## config.mk

```make
export PLATFORM = asap7
export DESIGN_NAME = hash_block_reader
export DESIGN_NICKNAME = d
export VERILOG_FILES = /design/src/rtl/hash_block_reader.sv
export SDC_FILE = /design/constraint.sdc
export NUM_CORES = 1
export LEC_CHECK = 0
export BUFFER_PORTS_ARGS = -buffer_cell BUFx2_ASAP7_75t_R
export CAP_MARGIN = 20
export CORE_MARGIN = 1
export CORE_UTILIZATION = 53
export CORNER = BC
export DETAILED_ROUTE_END_ITERATION = 8
export PLACE_DENSITY = 0.78
export SYNTH_ARGS = -nofsm -noshare
export SYNTH_HDL_FRONTEND = slang
export SYNTH_SLANG_ARGS = --single-unit
```

## constraint.sdc

```tcl
# times in ps, capacitances in fF
create_clock -name clk -period 174 [get_ports clk]
set_input_delay 26.1 -clock clk [delete_from_list [all_inputs] [get_ports clk]]
set_output_delay 26.1 -clock clk [all_outputs]
set_load 2 [all_outputs]
```

## src/rtl/hash_block_reader.sv

```systemverilog
// Avalon-MM read master: streams a contiguous block of 32-bit RAM words to the
// hash core over valid/ready, absorbing the one-cycle read latency in a small FIFO.
module hash_block_reader #(
  parameter int ADDR_W     = 13,
  parameter int FIFO_DEPTH = 4
) (
  input  logic              clk,
  input  logic              reset,
  input  logic              start,
  input  logic [ADDR_W-1:0] base_addr,
  input  logic [ADDR_W:0]   word_count,
  output logic              busy,
  output logic              done,
  output logic [ADDR_W-1:0] mem_address,
  output logic              mem_chipselect,
  output logic              mem_clken,
  input  logic [31:0]       mem_readdata,
  output logic [31:0]       out_data,
  output logic              out_valid,
  input  logic              out_ready,
  output logic              out_last
);

  localparam int PTR_W = (FIFO_DEPTH > 1) ? $clog2(FIFO_DEPTH) : 1;
  localparam int CNT_W = PTR_W + 1;

  typedef enum logic [1:0] {IDLE, RUN, DRAIN, FIN} state_t;

  state_t state, state_nxt;

  logic [ADDR_W-1:0] cur_addr;
  logic [ADDR_W:0]   remaining;
  logic              inflight;
  logic              inflight_last;

  logic [31:0]       fifo_data [FIFO_DEPTH];
  logic              fifo_last [FIFO_DEPTH];
  logic [PTR_W-1:0]  rd_ptr;
  logic [PTR_W-1:0]  wr_ptr;
  logic [CNT_W-1:0]  fifo_count;

  logic              pop;
  logic              push;
  logic              issue;
  logic              last_issue;
  logic [CNT_W:0]    occ_after;

  assign pop  = out_valid & out_ready;
  assign push = inflight;

  // Occupancy once this cycle's pop is gone, counting the word still on its way from RAM.
  assign occ_after  = {1'b0, fifo_count} + {{CNT_W{1'b0}}, inflight} - {{CNT_W{1'b0}}, pop};
  assign issue      = (state == RUN) && (occ_after < (CNT_W+1)'(FIFO_DEPTH));
  assign last_issue = issue && (remaining == (ADDR_W+1)'(1));

  always_comb begin
    state_nxt = state;
    case (state)
      IDLE: begin
        if (start) begin
          state_nxt = (word_count == '0) ? FIN : RUN;
        end
      end
      RUN: begin
        if (last_issue) begin
          state_nxt = DRAIN;
        end
      end
      // Leaving on the out_last handshake lets done follow it by exactly one cycle.
      DRAIN: begin
        if ((pop && out_last) || (fifo_count == '0 && !inflight)) begin
          state_nxt = FIN;
        end
      end
      FIN: state_nxt = IDLE;
      default: state_nxt = IDLE;
    endcase
  end

  always_ff @(posedge clk) begin
    if (reset) begin
      state         <= IDLE;
      cur_addr      <= '0;
      remaining     <= '0;
      inflight      <= 1'b0;
      inflight_last <= 1'b0;
      rd_ptr        <= '0;
      wr_ptr        <= '0;
      fifo_count    <= '0;
    end else begin
      state         <= state_nxt;
      inflight      <= issue;
      inflight_last <= last_issue;
      if (state == IDLE && start) begin
        cur_addr  <= base_addr;
        remaining <= word_count;
      end else if (issue) begin
        cur_addr  <= cur_addr + ADDR_W'(1);
        remaining <= remaining - (ADDR_W+1)'(1);
      end
      if (push) begin
        wr_ptr <= wr_ptr + PTR_W'(1);
      end
      if (pop) begin
        rd_ptr <= rd_ptr + PTR_W'(1);
      end
      case ({push, pop})
        2'b10:   fifo_count <= fifo_count + CNT_W'(1);
        2'b01:   fifo_count <= fifo_count - CNT_W'(1);
        default: fifo_count <= fifo_count;
      endcase
    end
  end

  // Storage needs no reset; validity is tracked entirely by fifo_count.
  always_ff @(posedge clk) begin
    if (push) begin
      fifo_data[wr_ptr] <= mem_readdata;
      fifo_last[wr_ptr] <= inflight_last;
    end
  end

  assign busy           = (state != IDLE);
  assign done           = (state == FIN);
  assign mem_address    = cur_addr;
  assign mem_chipselect = issue;
  assign mem_clken      = 1'b1;
  assign out_valid      = (fifo_count != '0);
  assign out_data       = fifo_data[rd_ptr];
  assign out_last       = out_valid && fifo_last[rd_ptr];

endmodule
```

# Word-level counts from Yosys, hierarchy flattened
# Memories as Yosys holds them, arrays and structs flattened. A register that Yosys moved wholly into a read port is not among the register bits.
# Index checks and enable logic that the tools add are counted.
# Widths: inputs -> output; s select.
[word_totals]
reg_bits = 38
ram_bits = 132
input_bits = 63
out_inout_bits = 51
mem_count = 2
[classes]
n_addsub = 8
magnitude_cmp = 1
eq_ne = 9
mux = 16
bitwise = 1
n_reduce_logical = 16
[memory_table]
columns = ["memory", "words", "word_bits", "read_ports", "rd_clocked_by_memory_dff", "wr", "line", "rtl"]
rows = [
  ["fifo_data", 4, 32, 1, 1, 1, "36", "logic [31:0] fifo_data [FIFO_DEPTH];"],
  ["fifo_last", 4, 1, 1, 1, 1, "37", "logic fifo_last [FIFO_DEPTH];"],
]
[ops]
columns = ["operator", "n"]
rows = [
  ["$mux 14", 2],
  ["$mux 13", 2],
  ["$mux 2", 8],
  ["$eq 14x1->1 const B", 1],
  ["$logic_not 14->1", 1],
  ["$sub 14x1->14 const B", 1],
  ["$add 13x1->13 const B", 1],
  ["$pmux 2 s4", 1],
  ["$eq 2x2->1 const B", 3],
  ["$logic_and 1x1->1", 6],
  ["$ne 2x2->1 const B", 3],
  ["$pmux 3 s2", 1],
  ["$reduce_bool 2->1", 3],
  ["$add 2x1->2 const B", 2],
  ["$add 3x1->4", 1],
  ["$eq 2x1->1 const B", 2],
  ["$lt 4x3->1 const B", 1],
  ["$sub 4x1->4", 1],
  ["$add 3x1->3 const B", 1],
  ["$logic_not 3->1", 1],
  ["$reduce_and 3->1", 1],
  ["$reduce_bool 3->1", 1],
  ["$sub 3x1->3 const B", 1],
  ["$logic_not 2->1", 1],
  ["other kinds (4)", 5],
]

# Longest topological paths before layout
# Gate-level depths: netlist (run 1).
[depth]
depth_word = 8
mapped_depth = 8
depth_no_buf = 6

# Worst setup path before layout (run 1)
# OpenSTA, ideal clock, no wires.
[synth_timing]
path_kind = "register to register"
from = "register fifo_count[1]"
to = "register cur_addr[5], in the netlist mem_address[5]"
arrival_ps = 176.9
required_time_ps = 158.8
slack_ps = -18.1
path_stages_with_launch = 7
path_buffers = 0
period_less_slack_ps = 192.1
path_cell_list = "DFFHQNx1 -> OA31x2 -> OA21x2 -> NAND2x2 -> INVx4 -> AND5x2 -> OA211x2"
[synth_between]
elab_chain_len = 6
elab_cells_between_ends = 7
cone_classes = "2 x add/sub; 1 x order compare; 1 x bitwise; 3 x reduce/logical"
[synth_rtl]
columns = ["item", "line", "rtl"]
rows = [
  ["start: declaration", "40", "logic [CNT_W-1:0] fifo_count;"],
  ["start signal: assignment", "108", "2'b10: fifo_count <= fifo_count + CNT_W'(1);"],
  ["start signal: assignment", "109", "2'b01: fifo_count <= fifo_count - CNT_W'(1);"],
  ["start signal: assignment", "110", "default: fifo_count <= fifo_count;"],
  ["parallel branches: the longest is 2 deep, another holds $add 3x1->4", "-", ""],
  ["$sub 4x1->4 *", "52", "assign occ_after = {1'b0, fifo_count} + {{CNT_W{1'b0}}, inflight} - {{CNT_W{1'b0}}, pop};"],
  ["$lt 4x3->1 *", "53", "assign issue = (state == RUN) && (occ_after < (CNT_W+1)'(FIFO_DEPTH));"],
  ["$logic_and 1x1->1 *", "53", ""],
  ["$reduce_bool 2->1 (no source line) *", "-", ""],
  ["end signal: assignment", "95", "cur_addr <= base_addr;"],
  ["end signal: assignment", "98", "cur_addr <= cur_addr + ADDR_W'(1);"],
  ["end: declaration", "31", "logic [ADDR_W-1:0] cur_addr;"],
]
# Every way passes the cells marked *.
# A chain may end at the register's enable or synchronous reset.

==> summary.md, run 1 <==
| Metric | Value |
|---|---|
| Clock tree buffer depth | 2 |
| FF+latch count, synth | approximately 170 |
| M2 Track Usage GR | 22.6% |
| Synth unique cells | 34 |
| Sink Count | roughly 170 |
| Final worst slack | -72.8 ps |
| Post-DRT Antenna Nets | 0 |
| Min Tclk post-route | ~250 ps |
| Arrival time worst endpoint | roughly 220 ps |
| Core box area | 221 um2 |
| Slew @ Worst Pin | ~75 ps |
| Post-Layout Cell Count | 1366 |
| Number of diodes | 0 |
| Post-route DRC | 0 |
| Hold Path Class | primary input to register |
| Fin. max-slew vios | 0 |
| Max-cap violations | 0 |
| Vias in the first global route | 8644 |
| Clock Root Buffer | BUFx4 |
| Area post-placement | between 100 and 150 um2 |
| Share of layout cells above drive strength 1 | 40.5% |
| First drt pass iteration count | 4 |
| Post-route cell area | 155 um2 |
| R2R cell count | 8 |
| Worst setup path class | register to output port |
| Hold Fails Final Rpt | 0 |
| DRT Wirelength | between 2 and 2.5 mm |
| R2r setup slk | -24 ps |
| M4 Usage GRT | 2.56% |
| WHS Endpoint | mem_address[11] |
| Reg clk slew, reported paths | 17 ps |
| Vias | 9150 |
| Peak supply drop | 13.8 mV |
| Crit Path Max Fanout | 14 |
| Slew HR | 76.6% |
| Synth warnings | 1 |
| Hold wc startpoint | base_addr[11] |
| Achievable frequency | 4050 MHz |
| Final HPWL from detailed placement | roughly 1.5 mm |
| P_leak | 107 nW |
| Vias per cell | between 6 and 7 |
| Die area | 287 um2 |
| M3 Use GR | about a fifth |
| Largest net degree at the start of global routing | 33 |
| Max Clock Skew | ~5.3 ps |
| Area of the multi-input gates | 60.0 um2 |
| Failing checks | negative setup slack |
| Post-placement cell count | between 1k and 1.5k |
| Initial core utilization | a little over half |
| Overflow after GRT | 0 |
| Core Util, Final | 70.1% |
| Hold slack | 1.06 ps |
| Synthesized area | 118 um2 |
| Avg WL per Cell | 1.79 um |
| Endpoints failing setup | 68 |
| GPL Wtd Cong | 0.555 |
| CTS Buf Count | 17 |
| CTS tree | built |
| CP required | 148 ps |
| Area growth syn-to-layout | 31.3% |
| Mapped Cells | 951 |
| Worst setup SP type | register |
| Fill cell count | around 1.1k |
| Top cells by area, synth | DFFHQNx1 (42%), AO21x1 (15%), NOR2x1 (12%) |
| Htree depth | 4 |
| Drt initial violations | 251 |
| GR peak layer | M2 |
| Overall power | 7.94 mW |
| Register area share after synthesis | 42.4% |
| Avg Cell Area, Syn | 0.124 um2 |
| Area share of the largest cell type after synthesis | 42.4% |
| IO Pins | 114 |
| Final nets | 1306 |
| Final Cycle Share | 142% |
| P per Cell Area | 51200 nW/um2 |
| Port Buffer Count | 112 |
| Crit end category | output port |
| Syn Nets | 1014 |
| Chip width | 16.9 um |
| FF-to-FF Start | fifo_count[1] |
| Reg2reg end | remaining[1] |
| Register area | 50.2 um2 |
| Status | finished with violations |
| Hold Path Depth | 5 |
| Total Routing Usage GR | between 10% and 20% |
| Commonest non-fill, non-tap cell in the layout | AO21x1 |
| Most frequent cells in the layout | AO21x1 (198), BUFx2 (185), DFFHQNx1 (169) |
| RSZ-0062 raised after global routing | yes |
| Row Count | 55 |
| Worst-Skew Late Latency | 65 ps |
| Area leader, netlist | DFFHQNx1 |
| Wire length of the first global-routing pass | 3.82 mm |
| DIE HEIGHT | 16.9 um |
-- critical path, cell delays in order, from the launching register on --
cell      delay (ps)
DFFHQNx3          54
BUFx12f           19
BUFx12f           17
NAND2x1            6
OA211x2           25
AO21x1            18
BUFx3             15
-- worst max path at each step --
stage / start / end
final: register / out_data[26]
after detailed placement: fifo_count[2] / remaining[6]
after global placement: fifo_count[1] / remaining[6]
after CTS: register / out_data[17]
after global routing: register / out_data[5]
after floorplan: fifo_count[0] / remaining[8]
-- registers in the layout (all words and copies together) (netlist names), named ones only --
signal and cells:
mem_address 13, remaining 14, inflight_last 1, wr_ptr 2, inflight 1, fifo_data 128
fifo_count 3, rd_ptr 2, fifo_last 4, state 2
-- synth_stat cells --
master and n:
AO221x1 1, BUFx2 53, OR5x1 3, OAI21x1 5, XOR2x2 4, NOR2x1 168, DFFHQNx1 172, AO31x2 1
AND4x1 6, TIEHIx1 1, NAND2x1 49, INVx4 1, OR4x1 10, AND2x2 7, AO21x1 199, AOI211x1 6
AND5x1 3, AND5x2 1, OA211x2 48, AO32x1 2, BUFx6f 2, AO22x1 2, BUFx3 9, OA31x2 1
AOI21x1 5, AND3x1 18, OR3x1 15, NAND3x1 5, OR2x2 5, INVx1 100, OA21x2 43, NAND2x2 2
XNOR2x2 2, NOR3x1 2
-- final cells by class --
type / instances / area share (%)
flip-flops and latches: 172 / 32.3
inverters: 101 / 2.93
tie cells: 1 / 0.0282
clock buffers: 24 / 3.44
repair buffers: 337 / 19.6
clock inverters: 8 / 0.892
multi-input cells: 613 / 38.7
well taps: 110 / 2.07
-- cell families after synthesis --
| group | count (synthesis) | share of synthesized area, % |
|---|---|---|
| AOI/OAI and AO/OA | 313 | 26.0 |
| xor gates and xnor gates | 6 | 0.814 |
| DFF | 172 | 42.4 |
| other | 1 | 0.0370 |
| buffers and inverters | 165 | 7.95 |
| and+or+nand+nor | 294 | 22.8 |
-- timing repair --
item                                    CTS  global route
pin swaps                                17            25
setup buffers                            21            14
endpoints found under the setup margin   57            73
resized for setup                        84            31
hold buffers                            101             5
cloned                                    6             2
hold endpoints to repair                155             5
-- metal layers --
metal,routed length (um),vias to the layer above
M1,-,3750
M2,949,4836
M3,1230,465
M4,190,99
M5,80,0
M6,0,0
M7,0,-
-- through the flow --
stage,setup TNS (ps),setup WS [ps]
2_1_floorplan,-170,-13.7
3_3_place_gp,-206,-9.49
3_5_place_dp,-261,-11.2
4_1_cts,-2664,-72.8
5_1_grt,-3188,-79.8
6_report,-2834,-72.8
-- report_power, final --
| group | internal [mW] | total [mW] | switching (mW) |
|---|---|---|---|
| sequential | 2.47 | 2.88 | 0.407 |
| combinational | 2.02 | 3.51 | 1.49 |
| clock | 0.912 | 1.55 | 0.638 |
| total | 5.41 | 7.94 | 2.53 |
(Power assumes the default switching activity.)
==> inputs of run 2 (changes only) <==
--- a/config.mk
+++ b/config.mk
@@ -5,6 +5,7 @@
 export SDC_FILE = /design/constraint.sdc
 export NUM_CORES = 1
 export LEC_CHECK = 0
+export ABC_AREA = 1
 export BUFFER_PORTS_ARGS = -buffer_cell BUFx2_ASAP7_75t_R
 export CAP_MARGIN = 20
 export CORE_MARGIN = 1
==> summary.md, run 2 <==
| Metric | Value |
|---|---|
| CP required | 148 ps (about the same) |
| GPL Wtd Cong | 0.539 (was 0.555) |
| Sink Count | 172 (unchanged) |
| Most instantiated library cell after synthesis | NAND2x1 (was AO21x1) |
| R2r setup slk | -17 ps (was -24 ps) |
| M3 routed WL | 1.29 mm (was 1.23 mm) |
| Top post-synthesis cells by count | NAND2x1 (192), DFFHQNx1 (172), AO21x1 (148) (was AO21x1 (199), DFFHQNx1 (172), NOR2x1 (168)) |
| Post-placement cell count | 1191 (was 1190) |
| Arrival time worst endpoint | 214 ps (was 221 ps) |
| Area of the multi-input gates | 65.2 um2 (was 60.0 um2) |
| Synthesized area | 120 um2 (was 118 um2) |
| Chip width | 17.1 um (was 16.9 um) |
| Synth unique cells | 32 (was 34) |
| Status | finished with violations (unchanged) |
| Worst path depth | 5 (was 6) |
| Failing checks | negative setup slack (unchanged) |
| Hold Path Class | primary input to register (unchanged) |
| R2R cell count | 10 (was 8) |
| Slew @ Worst Pin | 51.4 ps (was 74.8 ps) |
| Commonest non-fill, non-tap cell in the layout | BUFx2 (was AO21x1) |
| Crit path largest cell delay | 52 ps (was 54 ps) |
| Peak supply drop | 14.1 mV (was 13.8 mV) |
| Post-route DRC | 0 (unchanged) |
| CTS Buf Count | 17 (unchanged) |
| Wire length of the first global-routing pass | 4.04 mm (was 3.82 mm) |
| Worst-Skew Late Latency | 65 ps (about the same) |
| Fill cell count | 1012 (was 1062) |
| Largest net degree at the start of global routing | 33 (unchanged) |
| Top FF cell, synth | DFFHQNx1 (unchanged) |
| Row Count | 55 (unchanged) |
| IO Pins | 114 (unchanged) |
| CP max stage cell | DFFHQNx2 (was DFFHQNx3) |
| Fin. max-slew vios | 0 (unchanged) |
| Register area | 50.2 um2 (about the same) |
| Area growth syn-to-layout | 32.5% (was 31.3%) |
| DIE HEIGHT | 17.1 um (was 16.9 um) |
| Vias in the first global route | 8959 (was 8644) |
| M4 WL | 214 um (was 190 um) |
| Overall power | 7.97 mW (was 7.94 mW) |
| Avg WL per Cell | 1.83 um (was 1.79 um) |
| Clock Root Buffer | BUFx4 (unchanged) |
| Synth warnings | 1 (unchanged) |
| CP top delay family | buffers and inverters (was flip-flops) |
| RSZ-0062 raised after global routing | yes (unchanged) |
| Slew HR | 83.9% (was 76.6%) |
| Min Tclk post-route | 240 ps (was 247 ps) |
| P per Cell Area | 49900 nW/um2 (was 51200 nW/um2) |
| CP Capture Point | out_data[6] (was out_data[26]) |
| Top cells by area, synth | DFFHQNx1 (42%), NAND2x1 (14%), OA21x2 (12%) (was DFFHQNx1 (42%), AO21x1 (15%), NOR2x1 (12%)) |
| Worst setup SP type | register (unchanged) |
| Reg clk slew, reported paths | 15 ps (was 17 ps) |
| First drt pass iteration count | 4 (unchanged) |
| Max-cap violations | 0 (unchanged) |
| Max Clock Skew | 6.96 ps (was 5.30 ps) |
| Reg2reg end | remaining[3] (was remaining[1]) |
| Clock tree buffer depth | 2 (unchanged) |
| FF-to-FF Start | fifo_count[0] (was fifo_count[1]) |
| Endpoints failing setup | 76 (was 68) |
| Largest Register | fifo_data (unchanged) |
| Achievable frequency | 4160 MHz (was 4050 MHz) |
| Port Buffer Count | 112 (unchanged) |
| Total Routing Usage GR | 10.5% (was 10.0%) |
| Asr flop ratio synth | 0% (unchanged) |
| Syn Nets | 998 (was 1014) |
| Worst setup path class | register to output port (unchanged) |
| Die area | 292 um2 (was 287 um2) |
| Final worst slack | -66.1 ps (was -72.8 ps) |
| Vias | 9255 (was 9150) |
| Register area share after synthesis | 41.6% (was 42.4%) |
| Crit-path cells | BUFx10, BUFx3, AO21x1, NAND2x1, BUFx2 (was BUFx12f, BUFx12f, NAND2x1, OA211x2, AO21x1, BUFx3) |
| Initial core utilization | 54.0% (was 53.4%) |
| Mapped Cells | 935 (was 951) |
| Core box area | 223 um2 (was 221 um2) |
| Worst path bufs/invs | 3 (unchanged) |
| Overflow after GRT | 0 (unchanged) |
| Hold Fails Final Rpt | 0 (unchanged) |
| Share of layout cells above drive strength 1 | 48.3% (was 40.5%) |
| Core Util, Final | 71.6% (was 70.1%) |
| Crit Path Max Fanout | 32 (was 14) |
| M2 Wirelength | 943 um (was 949 um) |
| Final HPWL from detailed placement | 1.61 mm (was 1.52 mm) |
| Fin Setup TNS | -2522 ps (was -2834 ps) |
| Final Cycle Share | 138% (was 142%) |
| FF+latch count, synth | 172 (unchanged) |
| DRT Wirelength | 2.51 mm (was 2.45 mm) |
| Crit end category | output port (unchanged) |
| Vias per cell | 6.74 (was 6.70) |
| P_leak | 108 nW (was 107 nW) |
| CTS tree | built (unchanged) |
| Post-Layout Cell Count | 1373 (was 1366) |
| Htree depth | 4 (unchanged) |
| Area share of the largest cell type after synthesis | 41.6% (was 42.4%) |
| Area leader, netlist | DFFHQNx1 (unchanged) |
| Drt initial violations | 113 (was 251) |
| Final nets | 1313 (was 1306) |
| Avg Cell Area, Syn | 0.129 um2 (was 0.124 um2) |
| Post-DRT Antenna Nets | 0 (unchanged) |
| Number of diodes | 0 (unchanged) |
| Most frequent cells in the layout | BUFx2 (204), NAND2x1 (182), DFFHQNx1 (170) (was AO21x1 (198), BUFx2 (185), DFFHQNx1 (169)) |
| Max reg flops | 128 (unchanged) |
## run 2: per-layer routing
layer / vias to the layer above / track usage (%) / part of all wire (%)
M3: 450 / 22.3 / 51
M7: - / 0 / 0
M4: 82 / 2.88 / 8.5
M5: 0 / 2.53 / 2.7
M2: 4964 / 23.4 / 38
M1: 3759 / - / -
M6: 0 / 0 / 0
## run 2: power by group
part           internal (mW)  switching, mW
clock                  0.700          0.668
combinational           2.19           1.74
sequential              2.34          0.331
## run 2: worst min path at each step
stage	slack [ps]	startpoint	endpoint	cells after the start
global placement	42	base_addr[12]	mem_address[12]	3
CTS	0.5	word_count[10]	remaining[10]	5
floorplan	29	base_addr[12]	mem_address[12]	2
finish	2	word_count[12]	remaining[12]	5
global route	0.5	word_count[12]	remaining[12]	5
detailed placement	42	base_addr[12]	mem_address[12]	3
## run 2: cell families after synthesis
| kind of cell | share of synthesized area (%) |
|---|---|
| buffers and inverters | 5.78 |
| AND/OR/NAND/NOR | 21.2 |
| flip-flops | 41.6 |
| XOR/XNOR | 1.06 |
| AO/OA/AOI/OAI | 30.3 |
| other | 0.0363 |
## run 2: cell type report
cell class | count | share of cell area (%)
multi-input combinational | 648 | 40.9
sequential | 172 | 31.4
timing repair buffer | 355 | 19.8
clock buffer | 20 | 2.48
tap | 110 | 2.01
inverter | 54 | 1.69
clock inverter | 12 | 1.64
timing repair inverter | 1 | 0.0457
tie | 1 | 0.0274
## run 2: metrics by stage
step	area, um2	worst slack [ps]	hold WS (ps)
finish	160	-66.1	1.67
global route	160	-75.4	0.484
CTS	157	-65.7	0.485
detailed placement	137	-11.9	42.4
global placement	137	-9.06	41.8
floorplan	121	-19.5	29.0
## run 2: worst reg2reg max path, stage delays in order (launching register included)
cell and delay, ps:
DFFHQNx1 43, AND2x2 21, AO31x2 20, NAND2x2 9
NOR2x2 11, BUFx6f 16, BUFx6f 13, BUFx12f 13
BUFx3 15, AOI22x1 8, AOI21x1 11
## run 2: repair_timing
action | 4_1_cts | 5_1_grt
endpoints found under the setup margin | 64 | 134
setup buffers | 21 | 16
hold endpoints to repair | 154 | 2
hold buffers | 109 | 2
gates cloned | 7 | 0
pin swaps | 28 | 18
resized for setup | 79 | 42
==> inputs of run 3 (changes only) <==
--- a/config.mk
+++ b/config.mk
@@ -9,10 +9,9 @@
 export BUFFER_PORTS_ARGS = -buffer_cell BUFx2_ASAP7_75t_R
 export CAP_MARGIN = 20
 export CORE_MARGIN = 1
-export CORE_UTILIZATION = 53
+export CORE_UTILIZATION = 40
 export CORNER = BC
 export DETAILED_ROUTE_END_ITERATION = 8
-export PLACE_DENSITY = 0.78
 export SYNTH_ARGS = -nofsm -noshare
 export SYNTH_HDL_FRONTEND = slang
 export SYNTH_SLANG_ARGS = --single-unit
==> summary.md, run 3 (synthesized netlist as in run 2, its figures left out) <==
| Metric | Value |
|---|---|
| Status | finished with violations (unchanged) |
| Failing checks | negative setup slack (unchanged) |
| Vias per cell | 6.60 (was 6.74) |
| Peak supply drop | 15.2 mV (was 14.1 mV) |
| Fin. max-slew vios | 0 (unchanged) |
| CP top delay family | buffers and inverters (unchanged) |
| Clock Root Buffer | BUFx4 (unchanged) |
| Max reg flops | 128 (unchanged) |
| Max Clock Skew | 4.76 ps (was 6.96 ps) |
| Cell mode on critical path | AO21x1 |
| Largest Register | fifo_data (unchanged) |
| Final Cycle Share | 137% (was 138%) |
| Htree depth | 4 (unchanged) |
| Sink Count | 172 (unchanged) |
| Chip width | 19.4 um (was 17.1 um) |
| R2r setup slk | -26 ps (was -17 ps) |
| DRT Wirelength | 2.72 mm (was 2.51 mm) |
| Most frequent cells in the layout | BUFx2 (203), DFFHQNx1 (170), NAND2x1 (153) (was BUFx2 (204), NAND2x1 (182), DFFHQNx1 (170)) |
| CTS tree | built (unchanged) |
| Final worst slack | -64.9 ps (was -66.1 ps) |
| Wire length of the first global-routing pass | 4.02 mm (was 4.04 mm) |
| Die area | 375 um2 (was 292 um2) |
| Post-DRT Antenna Nets | 0 (unchanged) |
| Slew @ Worst Pin | 47.6 ps (was 51.4 ps) |
| Final HPWL from detailed placement | 1.72 mm (was 1.61 mm) |
| Largest net degree at the start of global routing | 41 (was 33) |
| Max-cap violations | 0 (unchanged) |
| Worst setup path class | register to output port (unchanged) |
| Vias in the first global route | 8641 (was 8959) |
| Share of layout cells above drive strength 1 | 51.0% (was 48.3%) |
| Core box area | 294 um2 (was 223 um2) |
| Slew HR | 85.1% (was 83.9%) |
| Row Count | 63 (was 55) |
| Post-placement cell count | 1215 (was 1191) |
| Vias | 9353 (was 9255) |
| CP max stage cell | DFFHQNx1 (was DFFHQNx2) |
| P per Cell Area | 49300 nW/um2 (was 49900 nW/um2) |
| Overflow after GRT | 0 (unchanged) |
| First drt pass iteration count | 3 (was 4) |
| Crit-path cells | BUFx6f, BUFx12f, AO21x1, AO21x1, NAND2x1, BUFx3 (was BUFx10, BUFx3, AO21x1, NAND2x1, BUFx2) |
| CP required | 148 ps (about the same) |
| DIE HEIGHT | 19.4 um (was 17.1 um) |
| CTS Buf Count | 17 (unchanged) |
| Area post-placement | 139 um2 (was 137 um2) |
| Clock tree buffer depth | 2 (unchanged) |
| Port Buffer Count | 112 (unchanged) |
| Avg WL per Cell | 1.92 um (was 1.83 um) |
| P_leak | 123 nW (was 108 nW) |
| Overall power | 8.25 mW (was 7.97 mW) |
| Final nets | 1341 (was 1313) |
| RSZ-0062 raised after global routing | yes (unchanged) |
| Crit path largest cell delay | 45 ps (was 52 ps) |
| Post-route DRC | 0 (unchanged) |
| Initial core utilization | 41.0% (was 54.0%) |
| IO Pins | 114 (unchanged) |
| Hold Fails Final Rpt | 0 (unchanged) |
| GPL Wtd Cong | 0.536 (was 0.539) |
| Worst setup SP type | register (unchanged) |
| Hold Path Class | primary input to register (unchanged) |
| Area growth syn-to-layout | 38.9% (was 32.5%) |
| Worst path bufs/invs | 3 (unchanged) |
| Achievable frequency | 4190 MHz (was 4160 MHz) |
| Endpoints failing setup | 162 (was 76) |
| Crit Path Max Fanout | 14 (was 32) |
| Crit end category | output port (unchanged) |
| Drt initial violations | 110 (was 113) |
| Total Routing Usage GR | 8.30% (was 10.5%) |
| Reg clk slew, reported paths | 16 ps (was 15 ps) |
| Min Tclk post-route | 239 ps (was 240 ps) |
| Worst-Skew Late Latency | 64 ps (was 65 ps) |
| Post-route cell area | 167 um2 (was 160 um2) |
| Post-Layout Cell Count | 1417 (was 1373) |
| Commonest non-fill, non-tap cell in the layout | BUFx2 (unchanged) |
| Number of diodes | 0 (unchanged) |
| Arrival time worst endpoint | 213 ps (was 214 ps) |
run 3: repair_timing:
item	4_1_cts	5_1_grt
gates cloned	3	15
gates resized for setup	61	122
pin swaps	22	28
hold endpoints to repair	155	2
hold buffers	111	2
setup endpoints to repair	72	142
setup buffers	19	25
run 3: through the flow:
step,utilization (%),setup TNS [ps],hold WS (ps),worst slack [ps]
finish,56.9,-2979,1.69,-64.9
global route,56.9,-3990,0.531,-73.5
floorplan,-,-388,29.0,-19.5
detailed placement,47.2,-189,42.4,-10.4
global placement,47.2,-144,41.7,-9.64
CTS,53.4,-2567,0.0143,-63.8
run 3: worst reg2reg max path, stage delays in order (launching register included):
cell	delay, ps
DFFHQNx1	41
AND2x2	21
AO31x2	19
NAND2x2	11
NOR2x2	10
BUFx6f	15
BUFx6f	13
BUFx6f	12
BUFx6f	14
NAND3x2	15
AOI21x1	9
AOI21x1	10
run 3: path summary, 6_finish.rpt:
check / from / end / cells after the start
worst min register to register: fifo_last[3] / fifo_last[3] / 2
worst max register to register: fifo_count[1] / remaining[13] / 11
worst max-delay path: register / out_data[29] / 6
worst min-delay path: word_count[10] / remaining[10] / 5
run 3: report_power, final:
group	total [mW]	internal, mW	switching, mW
combinational	4.13	2.37	1.76
clock	1.41	0.759	0.649
sequential	2.71	2.34	0.367
total	8.25	5.46	2.78
run 3: cell type report:
cell class                 count  area (um2)
fill                        1515         127
multi-input combinational    647        66.2
sequential                   172        50.2
timing repair buffer         384        38.2
clock buffer                  21        4.39
tap                          126        3.67
inverter                      54        2.60
clock inverter                11        1.97
timing repair inverter         1      0.0729
tie                            1      0.0437
run 3: layer usage:
metal	GRT usage [%]	vias up	wire length, um
M1	-	3815	-
M2	19.8	5121	1150
M3	16.5	349	1330
M4	2.28	68	174
M5	1.85	0	64
M6	0	0	0
M7	0	-	0
